==> src/rtl/calc_pkg.sv <==
// Shared calculator datapath definitions: converter FSM states and the
// product / BCD sizing used by the multiplier, converter and display driver.
package calc_pkg;

  localparam int BCD_DIGIT_W = 4;
  localparam int PRODUCT_W   = 16;
  localparam int BCD_DIGITS  = 5;

  typedef enum logic [1:0] {
    IDLE   = 2'd0,
    SHIFT  = 2'd1,
    FINISH = 2'd2
  } conv_state_e;

endpackage

==> src/rtl/product_bcd_converter_bcd_add3.sv <==
// Double-dabble digit correction: a BCD digit of 5 or more gets +3 before the shift.
module bcd_add3 (
  input  logic [3:0] digit_i,
  output logic [3:0] digit_o
);

  assign digit_o = (digit_i >= 4'd5) ? digit_i + 4'd3 : digit_i;

endmodule

==> src/rtl/product_bcd_converter.sv <==
// Sequential binary-to-BCD converter (shift-and-add-3, one bit per clock).
// Leading-zero blank mask is built only when PRODUCT_BCD_BLANK_EN is defined.
module product_bcd_converter
  import calc_pkg::*;
#(
  parameter int WIDTH  = PRODUCT_W,
  parameter int DIGITS = BCD_DIGITS
) (
  input  logic                          clk,
  input  logic                          rst_n,
  input  logic                          start,
  input  logic [WIDTH-1:0]              bin,
  output logic                          busy,
  output logic                          done,
  output logic [BCD_DIGIT_W*DIGITS-1:0] bcd,
  output logic [DIGITS-1:0]             blank
);

  localparam int CW = $clog2(WIDTH + 1);
  localparam int SW = BCD_DIGIT_W * DIGITS;

  conv_state_e                          state_q, state_d;
  logic [CW-1:0]                        cnt_q, cnt_d;
  logic [WIDTH-1:0]                     sr_q, sr_d;
  logic [DIGITS-1:0][BCD_DIGIT_W-1:0]   scr_q, scr_d;
  logic [DIGITS-1:0][BCD_DIGIT_W-1:0]   corr;
  logic [SW-1:0]                        bcd_q, bcd_d;
  logic                                 busy_q, busy_d;
  logic                                 done_q, done_d;

  for (genvar g = 0; g < DIGITS; g++) begin : g_add3
    bcd_add3 u_add3 (
      .digit_i (scr_q[g]),
      .digit_o (corr[g])
    );
  end

  always_comb begin
    state_d = state_q;
    cnt_d   = cnt_q;
    sr_d    = sr_q;
    scr_d   = scr_q;
    bcd_d   = bcd_q;
    busy_d  = busy_q;
    done_d  = 1'b0;
    case (state_q)
      IDLE: begin
        if (start) begin
          sr_d    = bin;
          scr_d   = '0;
          cnt_d   = CW'(WIDTH);
          busy_d  = 1'b1;
          state_d = SHIFT;
        end
      end
      SHIFT: begin
        // Digit sizing guarantees the bit shifted out of the top digit is always 0.
        {scr_d, sr_d} = {corr, sr_q} << 1;
        cnt_d = cnt_q - CW'(1);
        if (cnt_q == CW'(1)) state_d = FINISH;
      end
      FINISH: begin
        bcd_d   = scr_q;
        done_d  = 1'b1;
        busy_d  = 1'b0;
        state_d = IDLE;
      end
      default: state_d = IDLE;
    endcase
  end

  always_ff @(posedge clk or negedge rst_n) begin
    if (!rst_n) begin
      state_q <= IDLE;
      cnt_q   <= '0;
      sr_q    <= '0;
      scr_q   <= '0;
      bcd_q   <= '0;
      busy_q  <= 1'b0;
      done_q  <= 1'b0;
    end else begin
      state_q <= state_d;
      cnt_q   <= cnt_d;
      sr_q    <= sr_d;
      scr_q   <= scr_d;
      bcd_q   <= bcd_d;
      busy_q  <= busy_d;
      done_q  <= done_d;
    end
  end

  assign busy = busy_q;
  assign done = done_q;
  assign bcd  = bcd_q;

`ifdef PRODUCT_BCD_BLANK_EN
  logic [DIGITS-1:0] blank_q, blank_calc;
  logic              zero_above;

  // Units digit is never blanked so a zero result still shows "0".
  always_comb begin
    zero_above = 1'b1;
    blank_calc = '0;
    for (int i = DIGITS - 1; i >= 1; i--) begin
      zero_above    = zero_above & (scr_q[i] == 4'd0);
      blank_calc[i] = zero_above;
    end
  end

  always_ff @(posedge clk or negedge rst_n) begin
    if (!rst_n)                blank_q <= {{(DIGITS-1){1'b1}}, 1'b0};
    else if (state_q == FINISH) blank_q <= blank_calc;
  end

  assign blank = blank_q;
`else
  assign blank = '0;
`endif

endmodule

==> config.mk <==
export PLATFORM = asap7
export DESIGN_NAME = product_bcd_converter
export DESIGN_NICKNAME = d
export VERILOG_FILES = /design/src/rtl/calc_pkg.sv /design/src/rtl/product_bcd_converter_bcd_add3.sv /design/src/rtl/product_bcd_converter.sv
export SDC_FILE = /design/constraint.sdc
export NUM_CORES = 1
export LEC_CHECK = 0
export ABC_AREA = 0
export BUFFER_PORTS_ARGS = -buffer_cell BUFx2_ASAP7_75t_R
export CAP_MARGIN = 10
export CORE_UTILIZATION = 48
export CORNER = TC
export DETAILED_ROUTE_END_ITERATION = 10
export PLACE_DENSITY = 0.69
export SLEW_MARGIN = 15
export SYNTH_ARGS = -nofsm -noshare
export SYNTH_HDL_FRONTEND = slang
export SYNTH_SLANG_ARGS = --single-unit
export TNS_END_PERCENT = 100
==> constraint.sdc <==
# times in ps, capacitances in fF
create_clock -name clk -period 510 [get_ports clk]
set_clock_uncertainty 10 [all_clocks]
set_input_delay 102 -clock clk [delete_from_list [all_inputs] [get_ports clk]]
set_output_delay 102 -clock clk [all_outputs]
set_load 0.5 [all_outputs]
==> results.py, run 1 <==
metrics = {
    "die": {
        "io_pins": 46,
        "dieHeight_um": 12.30,
        "initial_utilization": 0.4972,
        "rows": 37,
        "core_um2": 102.5,
        "die_x_um": 12.30,
        "die-area_um2": 151.4,
    },
    "synthesis": {
        "yosysWarnings": 1,
        "netlist_instances": 346,
        "synth_area_um2": 50.96,
        "synth_cell_types": 32,
        "syn_avg_cell_area_um2": 0.1473,
        "yosysSeqAreaShare": 0.4835,
        "ys_ff_latch": 65,
    },
    "clock_network": {
        "cts_root_buf": "BUFx2",
        "clk_pin_slew_ps": 33,
        "cts_resized": 0,
        "cts-buffers-inserted": 9,
        "clockBufferDepth": 2,
        "postCtsHoldBufs": 0,
        "cts_max_level": 3,
        "cts_sinks": 65,
        "clock_latency_ps": 62,
        "cts_tree": "built",
        "postCtsSetupBuffers": 0,
    },
    "critical_path": {
        "rrSetupSlack_ps": 118,
        "r2r_cells": 3,
        "critPathLaunchType": "register",
        "r2r-start": "state_q[1]",
        "max_stage_delay_ps": 126,
        "worstSetupPathType": "reg -> reg",
        "reg2reg_to": "bcd[3]",
        "cp_num_buf_inv": 1,
        "critPathRequiredTime_ps": 543,
        "critical-path-top-delay-family": "flip-flops",
        "critPathMaxFanout": 22,
        "crit_path_cell_trace": "INVx2 > NAND2x1 > OA21x2",
        "end_kind": "register",
        "cp.arrival_ps": 425,
        "critPathSlowestCell": "DFFASRHQNx1",
    },
    "cells_and_area": {
        "area_growth_syn_to_layout_pct": 12.68,
        "ff_latch_area_um2": 24.64,
        "n_antenna_cell": 0,
        "multiInputGateArea_um2": 19.74,
        "final_cell_mix": "DFFASRHQNx1 (65), TIEHIx1 (65), INVx1 (64), BUFx2 (51), AO21x1 (43)",
        "num-fill-cells": 596,
        "nNetsFinal": 454,
        "drive_gt1_frac": 0.2591,
    },
    "routing": {
        "m2_length_um": 338,
        "wl_per_cell_um": 1.745,
        "drt_iter0_drc": 93,
        "drc": 0,
        "final_antenna_net_count": 0,
        "first_pass_iters": 3,
        "dr_wl_m3_um": 436,
        "num_vias": 3493,
        "drt-total-wl_um": 897,
        "wl_m4_um": 85,
        "routed_via_density": 6.796,
    },
    "timing": {
        "period_share": 0.7686,
        "rsz0062_at_grt": "no",
        "tightest_slew_ps": 182.4,
        "fmax_mhz": 2551,
        "fin_crit_ps": 392.0,
        "hold_viol": 0,
        "setup_viol": 0,
        "report.final.slew_viol_count": 0,
        "slew-limit-headroom": 0.4301,
        "fin_setup_tns_ps": 0,
        "whs_ps": 27.65,
    },
    "worst_hold_path": {
        "min_path_type": "in -> async",
    },
    "power": {
        "cellPowerDensity_nw_per_um2": 12220,
        "ir_worst_vdd_uv": 3459,
        "p_leak_uw": 0.03584,
    },
    "grt": {
        "grt_first_pass_wirelength_mm": 1.508,
        "grt-ovfl-total": 0,
        "groute.usage.overall": 0.07608,
        "grt_pass1_vias": 3292,
        "grt_max_degree": 51,
    },
    "placement": {
        "port-buffer-count": 40,
        "hpwl_um": 603.5,
        "place.gp.congestion": 0.5119,
    },
    "flow_run": {
        "cap_viol_max_count": 0,
    },
    "outcome": {
        "status": "finished, final reports clean",
    },
}
-- cell usage after synthesis --
master | number | share of area
NAND2x1 | 8 | 0.014
INVx2 | 1 | 0.0011
AO22x2 | 15 | 0.043
TIEHIx1 | 1 | 0.00086
NOR3x1 | 1 | 0.0031
NAND3x1 | 1 | 0.0031
AND5x1 | 12 | 0.027
BUFx4f | 4 | 0.0092
INVx4 | 1 | 0.0017
AO21x1 | 43 | 0.074
AND3x1 | 23 | 0.039
OAI22x1 | 7 | 0.020
DFFASRHQNx1 | 65 | 0.48
AOI211x1 | 1 | 0.0034
OA211x2 | 5 | 0.011
TIELOx1 | 1 | 0.00086
BUFx2 | 9 | 0.013
XNOR2x1 | 1 | 0.0034
AND4x1 | 8 | 0.016
OA21x2 | 19 | 0.038
AO221x2 | 8 | 0.025
BUFx12f | 1 | 0.0052
OAI21x1 | 5 | 0.011
AO221x1 | 2 | 0.0057
AOI21x1 | 6 | 0.014
AO32x1 | 6 | 0.014
INVx1 | 64 | 0.055
AOI22x1 | 3 | 0.0086
BUFx6f | 7 | 0.020
BUFx3 | 13 | 0.022
XNOR2x2 | 3 | 0.0094
AND2x2 | 2 | 0.0034
-- layout make-up --
class / count / area share
repair buffers: 44 / 0.05688
multi-input cells: 179 / 0.3438
flip-flops and latches: 65 / 0.4292
well taps: 74 / 0.03758
clock buffers: 15 / 0.02666
clock inverters: 1 / 0.001270
inverters: 66 / 0.05130
tie cells: 70 / 0.05333
-- power by group --
group	total, uW	leakage (uW)	internal (uW)	switching, uW
Clock	102	0.00185	49.9	51.9
Combinational	311	0.0235	171	140
Sequential	289	0.0105	225	63.3
-- through the flow --
stage,util,cell area (um^2),std cells,power (uW),setup WS (ps)
after floorplan,-,53.93,414,570.8,287.0
after global placement,0.5445,55.81,498,599.0,129.9
after detailed placement,0.5445,55.81,498,604.2,128.6
after CTS,0.5602,57.42,514,703.5,124.0
after global routing,0.5602,57.42,514,731.8,103.5
final,0.5602,57.42,514,701.6,118.0
-- worst max-delay path by stage --
stage / startpoint / to / slack, ps / cells after the start
2_1_floorplan: start / sr_q[13] / 287 / 4
3_3_place_gp: state_q[1] / bcd[1] / 130 / 3
3_5_place_dp: state_q[1] / bcd[3] / 129 / 3
4_1_cts: state_q[1] / bcd[3] / 124 / 3
5_1_grt: state_q[1] / bcd[3] / 104 / 3
6_report: state_q[1] / bcd[3] / 118 / 3
-- sequential cells by signal (all words and copies together) (netlist names) --
name,flops
scr_q,20
sr_q,16
done,1
state_q,2
cnt_q,5
busy,1
bcd,20
-- kinds of logic (layout without fill, tap and decap cells) --
kind of cell | after synthesis | count (layout) | synth area share
XOR/XNOR | 4 | 4 | 0.01288
AO/OA/AOI/OAI | 120 | 120 | 0.2681
buffers and inverters | 100 | 126 | 0.1273
AND/OR/NAND/NOR | 55 | 55 | 0.1064
other | 2 | 70 | 0.001717
flip-flops | 65 | 65 | 0.4835
-- per-layer routing --
layer | share of wire | track usage | vias to the layer above
M1 | - | - | 1306
M2 | 0.38 | 0.1759 | 1944
M3 | 0.49 | 0.1444 | 201
M4 | 0.095 | 0.02526 | 42
M5 | 0.041 | 0.03024 | 0
M6 | 0 | 0 | 0
M7 | 0 | 0 | -
(Power assumes the default switching activity.)
==> inputs of run 2 (changes only) <==
--- a/config.mk
+++ b/config.mk
@@ -5,7 +5,7 @@
 export SDC_FILE = /design/constraint.sdc
 export NUM_CORES = 1
 export LEC_CHECK = 0
-export ABC_AREA = 0
+export ABC_AREA = 1
 export BUFFER_PORTS_ARGS = -buffer_cell BUFx2_ASAP7_75t_R
 export CAP_MARGIN = 10
 export CORE_UTILIZATION = 48
==> constraint.sdc (replaced) <==
# times in ps, capacitances in fF
create_clock -name clk -period 400 [get_ports clk]
set_clock_uncertainty 10 [all_clocks]
set_input_delay 80 -clock clk [delete_from_list [all_inputs] [get_ports clk]]
set_output_delay 80 -clock clk [all_outputs]
set_load 0.5 [all_outputs]
==> run 2 against run 1 <==
Combinational power rose by 58%. Worst setup slack got worse by 12 ps. Area after synthesis fell by 1.4%. Sequential power rose by 26%. Via count fell by 10%. Fmax rose by 33%. Sequential cell count did not move. Routed wire length fell by 12%. Synthesized cell count rose by 2.3%. Register-to-register slack got worse by 12 ps. Critical path type unchanged. Largest power group unchanged. Highest routed layer unchanged.
==> results.py, run 2 <==
metrics = {
    "outcome": {
        "status": "finished, final reports clean",
    },
    "synthesis": {
        "ys_ff_latch": 65,
        "synth_area_um2": 50.24,
        "synthFlopType": "DFFASRHQNx1",
        "yosysWarnings": 1,
        "yosysSeqAreaShare": 0.4904,
        "synth.most_common_cell": "INVx1",
        "synth_cell_types": 29,
        "synth_common_cells": "INVx1 (74), DFFASRHQNx1 (65), OAI21x1 (40), AO21x1 (31), NOR2x1 (27)",
        "yosysTopAreaCell": "DFFASRHQNx1",
        "synth_top_area_frac": 0.4904,
        "netlist_instances": 354,
        "async_flop_share": 1.000,
        "syn_avg_cell_area_um2": 0.1419,
        "synthTopCellsByArea": "DFFASRHQNx1 (49%), OAI21x1 (9.3%), INVx1 (6.4%), AO21x1 (5.4%), NOR2x1 (4.7%)",
    },
    "routing": {
        "drt_iter0_drc": 69,
        "final_antenna_net_count": 0,
        "drc": 0,
        "first_pass_iters": 2,
        "dr_wl_m3_um": 385,
        "wl_per_cell_um": 1.478,
        "num_vias": 3130,
        "wl_m4_um": 65,
        "drt-total-wl_um": 792,
        "m2_length_um": 313,
        "routed_via_density": 5.840,
    },
    "critical_path": {
        "rrSetupSlack_ps": 106,
        "worstSetupPathType": "reg -> reg",
        "critPathMaxFanout": 29,
        "end_kind": "register",
        "r2r-start": "state_q[1]",
        "critPathLaunchType": "register",
        "cp.arrival_ps": 330,
        "reg2reg_to": "cnt_q[1]",
        "critPathRequiredTime_ps": 436,
        "r2r_cells": 4,
    },
    "clock_network": {
        "postCtsHoldBufs": 0,
        "clockBufferDepth": 2,
        "cts_sinks": 65,
        "cts_resized": 0,
        "cts_root_buf": "BUFx2",
        "clock_latency_ps": 64,
        "postCtsSetupBuffers": 0,
        "cts_tree": "built",
        "cts-buffers-inserted": 9,
        "clk_pin_slew_ps": 34,
        "cts_max_level": 3,
    },
    "timing": {
        "report.final.slew_viol_count": 0,
        "fin_setup_tns_ps": 0,
        "hold_viol": 0,
        "rsz0062_at_grt": "no",
        "period_share": 0.7345,
        "slew-limit-headroom": 0.4578,
        "fmax_mhz": 3404,
        "fin_crit_ps": 293.8,
        "setup_ws_ps": 106.2,
        "setup_viol": 0,
        "tightest_slew_ps": 173.5,
    },
    "cells_and_area": {
        "num-fill-cells": 583,
        "nNetsFinal": 476,
        "ff_latch_area_um2": 24.64,
        "n_antenna_cell": 0,
        "final_cell_area_um2": 58.36,
        "final_cell_mix": "INVx1 (74), DFFASRHQNx1 (65), TIEHIx1 (65), BUFx2 (49), OAI21x1 (40)",
        "multiInputGateArea_um2": 19.77,
        "drive_gt1_frac": 0.1926,
        "area_growth_syn_to_layout_pct": 16.16,
        "final_common_cell": "INVx1",
        "fin_util": 0.5755,
    },
    "die": {
        "initial_utilization": 0.4954,
        "die-area_um2": 149.6,
        "core_um2": 101.4,
        "die_x_um": 12.23,
        "dieHeight_um": 12.23,
        "io_pins": 46,
        "rows": 37,
    },
    "grt": {
        "grt_pass1_vias": 3020,
        "grt-ovfl-total": 0,
        "grt_first_pass_wirelength_mm": 1.366,
        "groute.usage.overall": 0.07057,
        "grt_max_degree": 36,
    },
    "worst_hold_path": {
        "hold_end": "sr_q[11]",
        "hold_depth": 3,
        "min_path_type": "in -> reg",
        "hold_start": "bin[11]",
    },
    "power": {
        "p_comb_frac": 0.490,
        "p_leak_uw": 0.03618,
        "p_switching_uw": 414.1,
        "clock_power_share": 0.146,
        "ir_worst_vdd_uv": 4747,
        "internal_power_uw": 585.0,
        "swShare": 0.4144,
        "cellPowerDensity_nw_per_um2": 17120,
        "pwr-share-seq": 0.363,
        "total_power_uw": 999.2,
    },
    "flow_run": {
        "cap_viol_max_count": 0,
    },
    "placement": {
        "hpwl_um": 560.6,
        "dpl_worst_slack_ps": 118.2,
        "port-buffer-count": 40,
        "place.gp.congestion": 0.5037,
        "placed_area_um2": 56.54,
    },
}
run 2: changes by cell type in the layout (fill, tap and decap cells not counted), sizes merged, moves of 12 or more:
cell / previous run / this run
NOR2: 0 / 28
AOI22: 3 / 15
AO22: 15 / 2
AND3: 23 / 7
OAI21: 5 / 40
INV: 67 / 80
NAND2: 8 / 26
AND5: 12 / 0
OA21: 19 / 1
run 2: area by class of cell:
class                           count  area share
Tie cell                           70     0.05246
Clock inverter                      2    0.002498
Inverter                           78     0.06045
Multi-Input combinational cell    189      0.3387
Sequential cell                    65      0.4222
Clock buffer                       14     0.02873
Timing Repair Buffer               44     0.05796
Tap cell                           74     0.03697
run 2: worst max-delay path by stage:
stage / slack [ps] / startpoint / end / depth (start not counted)
finish: 106 / state_q[1] / cnt_q[1] / 4
global route: 102 / state_q[1] / cnt_q[1] / 4
CTS: 110 / state_q[1] / cnt_q[1] / 4
detailed placement: 118 / state_q[1] / cnt_q[1] / 4
global placement: 122 / state_q[1] / cnt_q[1] / 4
floorplan: 181 / state_q[0] / scr_q[15] / 5
run 2: routing by layer:
metal | GRT usage | part of all wire | vias to the layer above
M6 | 0 | 0 | 0
M1 | - | - | 1241
M5 | 0.02736 | 0.034 | 0
M2 | 0.1547 | 0.40 | 1731
M4 | 0.02833 | 0.082 | 32
M7 | 0 | 0 | -
M3 | 0.1376 | 0.49 | 126
run 2: stage by stage:
stage	cells	hold slack, ps
2_1_floorplan	422	44.74
3_3_place_gp	520	46.85
3_5_place_dp	520	46.87
4_1_cts	536	15.78
5_1_grt	536	10.62
6_report	536	17.96
run 2: worst max-delay path: stages, from the launching register on:
cell,delay [ps]
DFFASRHQNx1,85
INVx2,22
NOR2x2,78
AND3x1,54
AO21x1,20
run 2: cells by family (layout without fill, tap and decap cells):
logic type      count (synthesis)  in the layout  share of synthesized area
compound gates                107            107                     0.2423
simple gates                   79             79                     0.1416
other cells                     2             70                   0.001741
flops                          65             65                     0.4904
buf+inv                        98            138                     0.1143
xor+xnor                        3              3                   0.009576
run 2: power groups by stage:
stage	Combinational, uW	Clock (uW)	Sequential (uW)
floorplan	449	0	360
global placement	485	0	368
detailed placement	491	0	370
CTS	493	148	364
global route	521	154	369
finish	490	146	363
==> inputs of run 3 (changes only) <==
--- a/config.mk
+++ b/config.mk
@@ -5,7 +5,7 @@
 export SDC_FILE = /design/constraint.sdc
 export NUM_CORES = 1
 export LEC_CHECK = 0
-export ABC_AREA = 1
+export ABC_AREA = 0
 export BUFFER_PORTS_ARGS = -buffer_cell BUFx2_ASAP7_75t_R
 export CAP_MARGIN = 10
 export CORE_UTILIZATION = 48
==> constraint.sdc (replaced) <==
# times in ps, capacitances in fF
create_clock -name clk -period 281 [get_ports clk]
set_clock_uncertainty 10 [all_clocks]
set_input_delay 56.2 -clock clk [delete_from_list [all_inputs] [get_ports clk]]
set_output_delay 56.2 -clock clk [all_outputs]
set_load 0.5 [all_outputs]
==> run 3 against run 2 <==
Utilization shrank 0.14 points. First-iteration DRC count grew 35%. Clock power up 40%. Non-clock buffer count rose by 10. Critical path depth unchanged. Via count rose by 14%. Combinational power rose by 19%. Sequential cell count is the same. Hold slack lost 12 ps. Sequential share of layout area shrank 0.35 points. Sequential power grew 43%. Worst setup slack worse by 66 ps.
==> results.py, run 3 (synthesized netlist as in run 1, its figures left out) <==
metrics = {
    "critical_path": {
        "worstSetupPathType": "reg -> reg",
        "critPathMaxFanout": 39,
        "reg2reg_to": "bcd[19]",
        "r2r_cells": 4,
        "max_stage_delay_ps": 78,
        "end_kind": "register",
        "critPathSlowestCell": "DFFASRHQNx1",
        "critPathRequiredTime_ps": 316,
        "cp.arrival_ps": 276,
        "critPathLaunchType": "register",
        "crit_path_cell_trace": "BUFx6f > NAND2x1 > BUFx3 > OA21x2",
        "r2r-start": "state_q[0]",
        "rrSetupSlack_ps": 40,
    },
    "cells_and_area": {
        "final_cell_mix": "DFFASRHQNx1 (65), TIEHIx1 (65), INVx1 (64), BUFx2 (52), AO21x1 (43)",
        "drive_gt1_frac": 0.2756,
        "area_growth_syn_to_layout_pct": 15.48,
        "nNetsFinal": 464,
        "final_cell_area_um2": 58.84,
        "n_antenna_cell": 0,
        "num-fill-cells": 551,
    },
    "timing": {
        "fmax_mhz": 4145,
        "slew-limit-headroom": 0.6571,
        "report.final.slew_viol_count": 0,
        "tightest_slew_ps": 109.7,
        "fin_crit_ps": 241.2,
        "rsz0062_at_grt": "no",
        "fin_setup_tns_ps": 0,
        "hold_viol": 0,
        "period_share": 0.8585,
        "setup_viol": 0,
        "whs_ps": 5.672,
    },
    "grt": {
        "grt_pass1_vias": 3273,
        "grt_first_pass_wirelength_mm": 1.471,
        "groute.usage.overall": 0.07475,
        "grt_max_degree": 43,
        "grt-ovfl-total": 0,
    },
    "routing": {
        "drt-total-wl_um": 896,
        "final_antenna_net_count": 0,
        "drc": 0,
        "first_pass_iters": 4,
        "num_vias": 3554,
        "drt_iter0_drc": 93,
        "wl_per_cell_um": 1.710,
        "routed_via_density": 6.782,
    },
    "clock_network": {
        "clockBufferDepth": 2,
        "cts_tree": "built",
        "clk_pin_slew_ps": 32,
        "cts_sinks": 65,
        "clock_latency_ps": 63,
        "cts-buffers-inserted": 9,
        "postCtsSetupBuffers": 0,
        "cts_root_buf": "BUFx2",
        "cts_max_level": 3,
        "cts_resized": 0,
    },
    "placement": {
        "place.gp.congestion": 0.5195,
        "hpwl_um": 629.6,
        "port-buffer-count": 40,
        "placed_area_um2": 56.86,
    },
    "outcome": {
        "status": "finished, final reports clean",
    },
    "worst_hold_path": {
        "hold_start": "bin[15]",
        "hold_end": "sr_q[15]",
        "min_path_type": "in -> reg",
        "hold_depth": 3,
    },
    "die": {
        "io_pins": 46,
        "initial_utilization": 0.4972,
        "die_x_um": 12.30,
        "dieHeight_um": 12.30,
        "rows": 37,
        "die-area_um2": 151.4,
        "core_um2": 102.5,
    },
    "power": {
        "ir_worst_vdd_uv": 6651,
        "cellPowerDensity_nw_per_um2": 22190,
        "p_leak_uw": 0.03855,
    },
    "flow_run": {
        "cap_viol_max_count": 0,
    },
}
## run 3: changes by cell type in the layout (fill, tap and decap cells not counted), sizes merged, moves of 13 or more
cell   previous run  this run
AND3              7        23
INV              80        66
AO22              2        15
OAI21            40         5
OA21              1        19
NOR2             28         0
NAND2            26         8
## run 3: worst max-delay path: cells and delay by family, from the launching register on
| family | cells | cell delay (ps) |
|---|---|---|
| AOI/OAI and AO/OA | 1 | 29 |
| and+or+nand+nor | 1 | 23 |
| DFF | 1 | 78 |
| buffers and inverters | 2 | 81 |
## run 3: area by class of cell
class / count / area (um^2) / share of cell area
inverter: 66 / 2.945 / 0.05005
timing repair buffer: 54 / 4.461 / 0.07582
clock buffer: 16 / 1.837 / 0.03122
tie: 70 / 3.062 / 0.05203
multi-input combinational: 179 / 19.74 / 0.3355
tap: 74 / 2.158 / 0.03667
sequential: 65 / 24.64 / 0.4187
## run 3: routing by layer
| metal | vias up | global-route usage | wire length, um |
|---|---|---|---|
| M4 | 39 | 0.01914 | 83 |
| M5 | 0 | 0.03353 | 39 |
| M1 | 1325 | - | - |
| M6 | 0 | 0 | 0 |
| M2 | 1984 | 0.1707 | 334 |
| M7 | - | 0 | 0 |
| M3 | 206 | 0.1450 | 438 |
## run 3: where the power goes
part	total, uW	leakage [uW]	internal [uW]	switching (uW)
Combinational	581	0.0258	320	261
Sequential	520	0.0105	409	111
Clock	204	0.00225	112	91.6
Total	1310	0.0386	842	464
## run 3: timing repair
| item | 4_1_cts | 5_1_grt |
|---|---|---|
| endpoints found under the setup margin | 0 | 0 |
| hold endpoints to repair | 21 | 0 |
| hold buffers | 2 | 0 |
## run 3: how the worst max path moves through the flow
stage	cells after the start	startpoint	endpoint	slack, ps
after floorplan	4	state_q[0]	scr_q[11]	68
after global placement	4	state_q[1]	cnt_q[3]	47
after detailed placement	4	state_q[1]	cnt_q[3]	44
after CTS	4	state_q[0]	bcd[16]	39
after global routing	4	state_q[0]	bcd[19]	33
final	4	state_q[0]	bcd[19]	40
## run 3: stage by stage
stage	utilization	total power, uW	setup slack [ps]	cells
after detailed placement	0.5548	1108	43.87	506
after floorplan	-	1036	68.33	414
after global routing	0.5741	1357	33.04	524
final	0.5741	1306	39.76	524
after global placement	0.5548	1099	46.60	506
after CTS	0.5741	1309	38.84	524
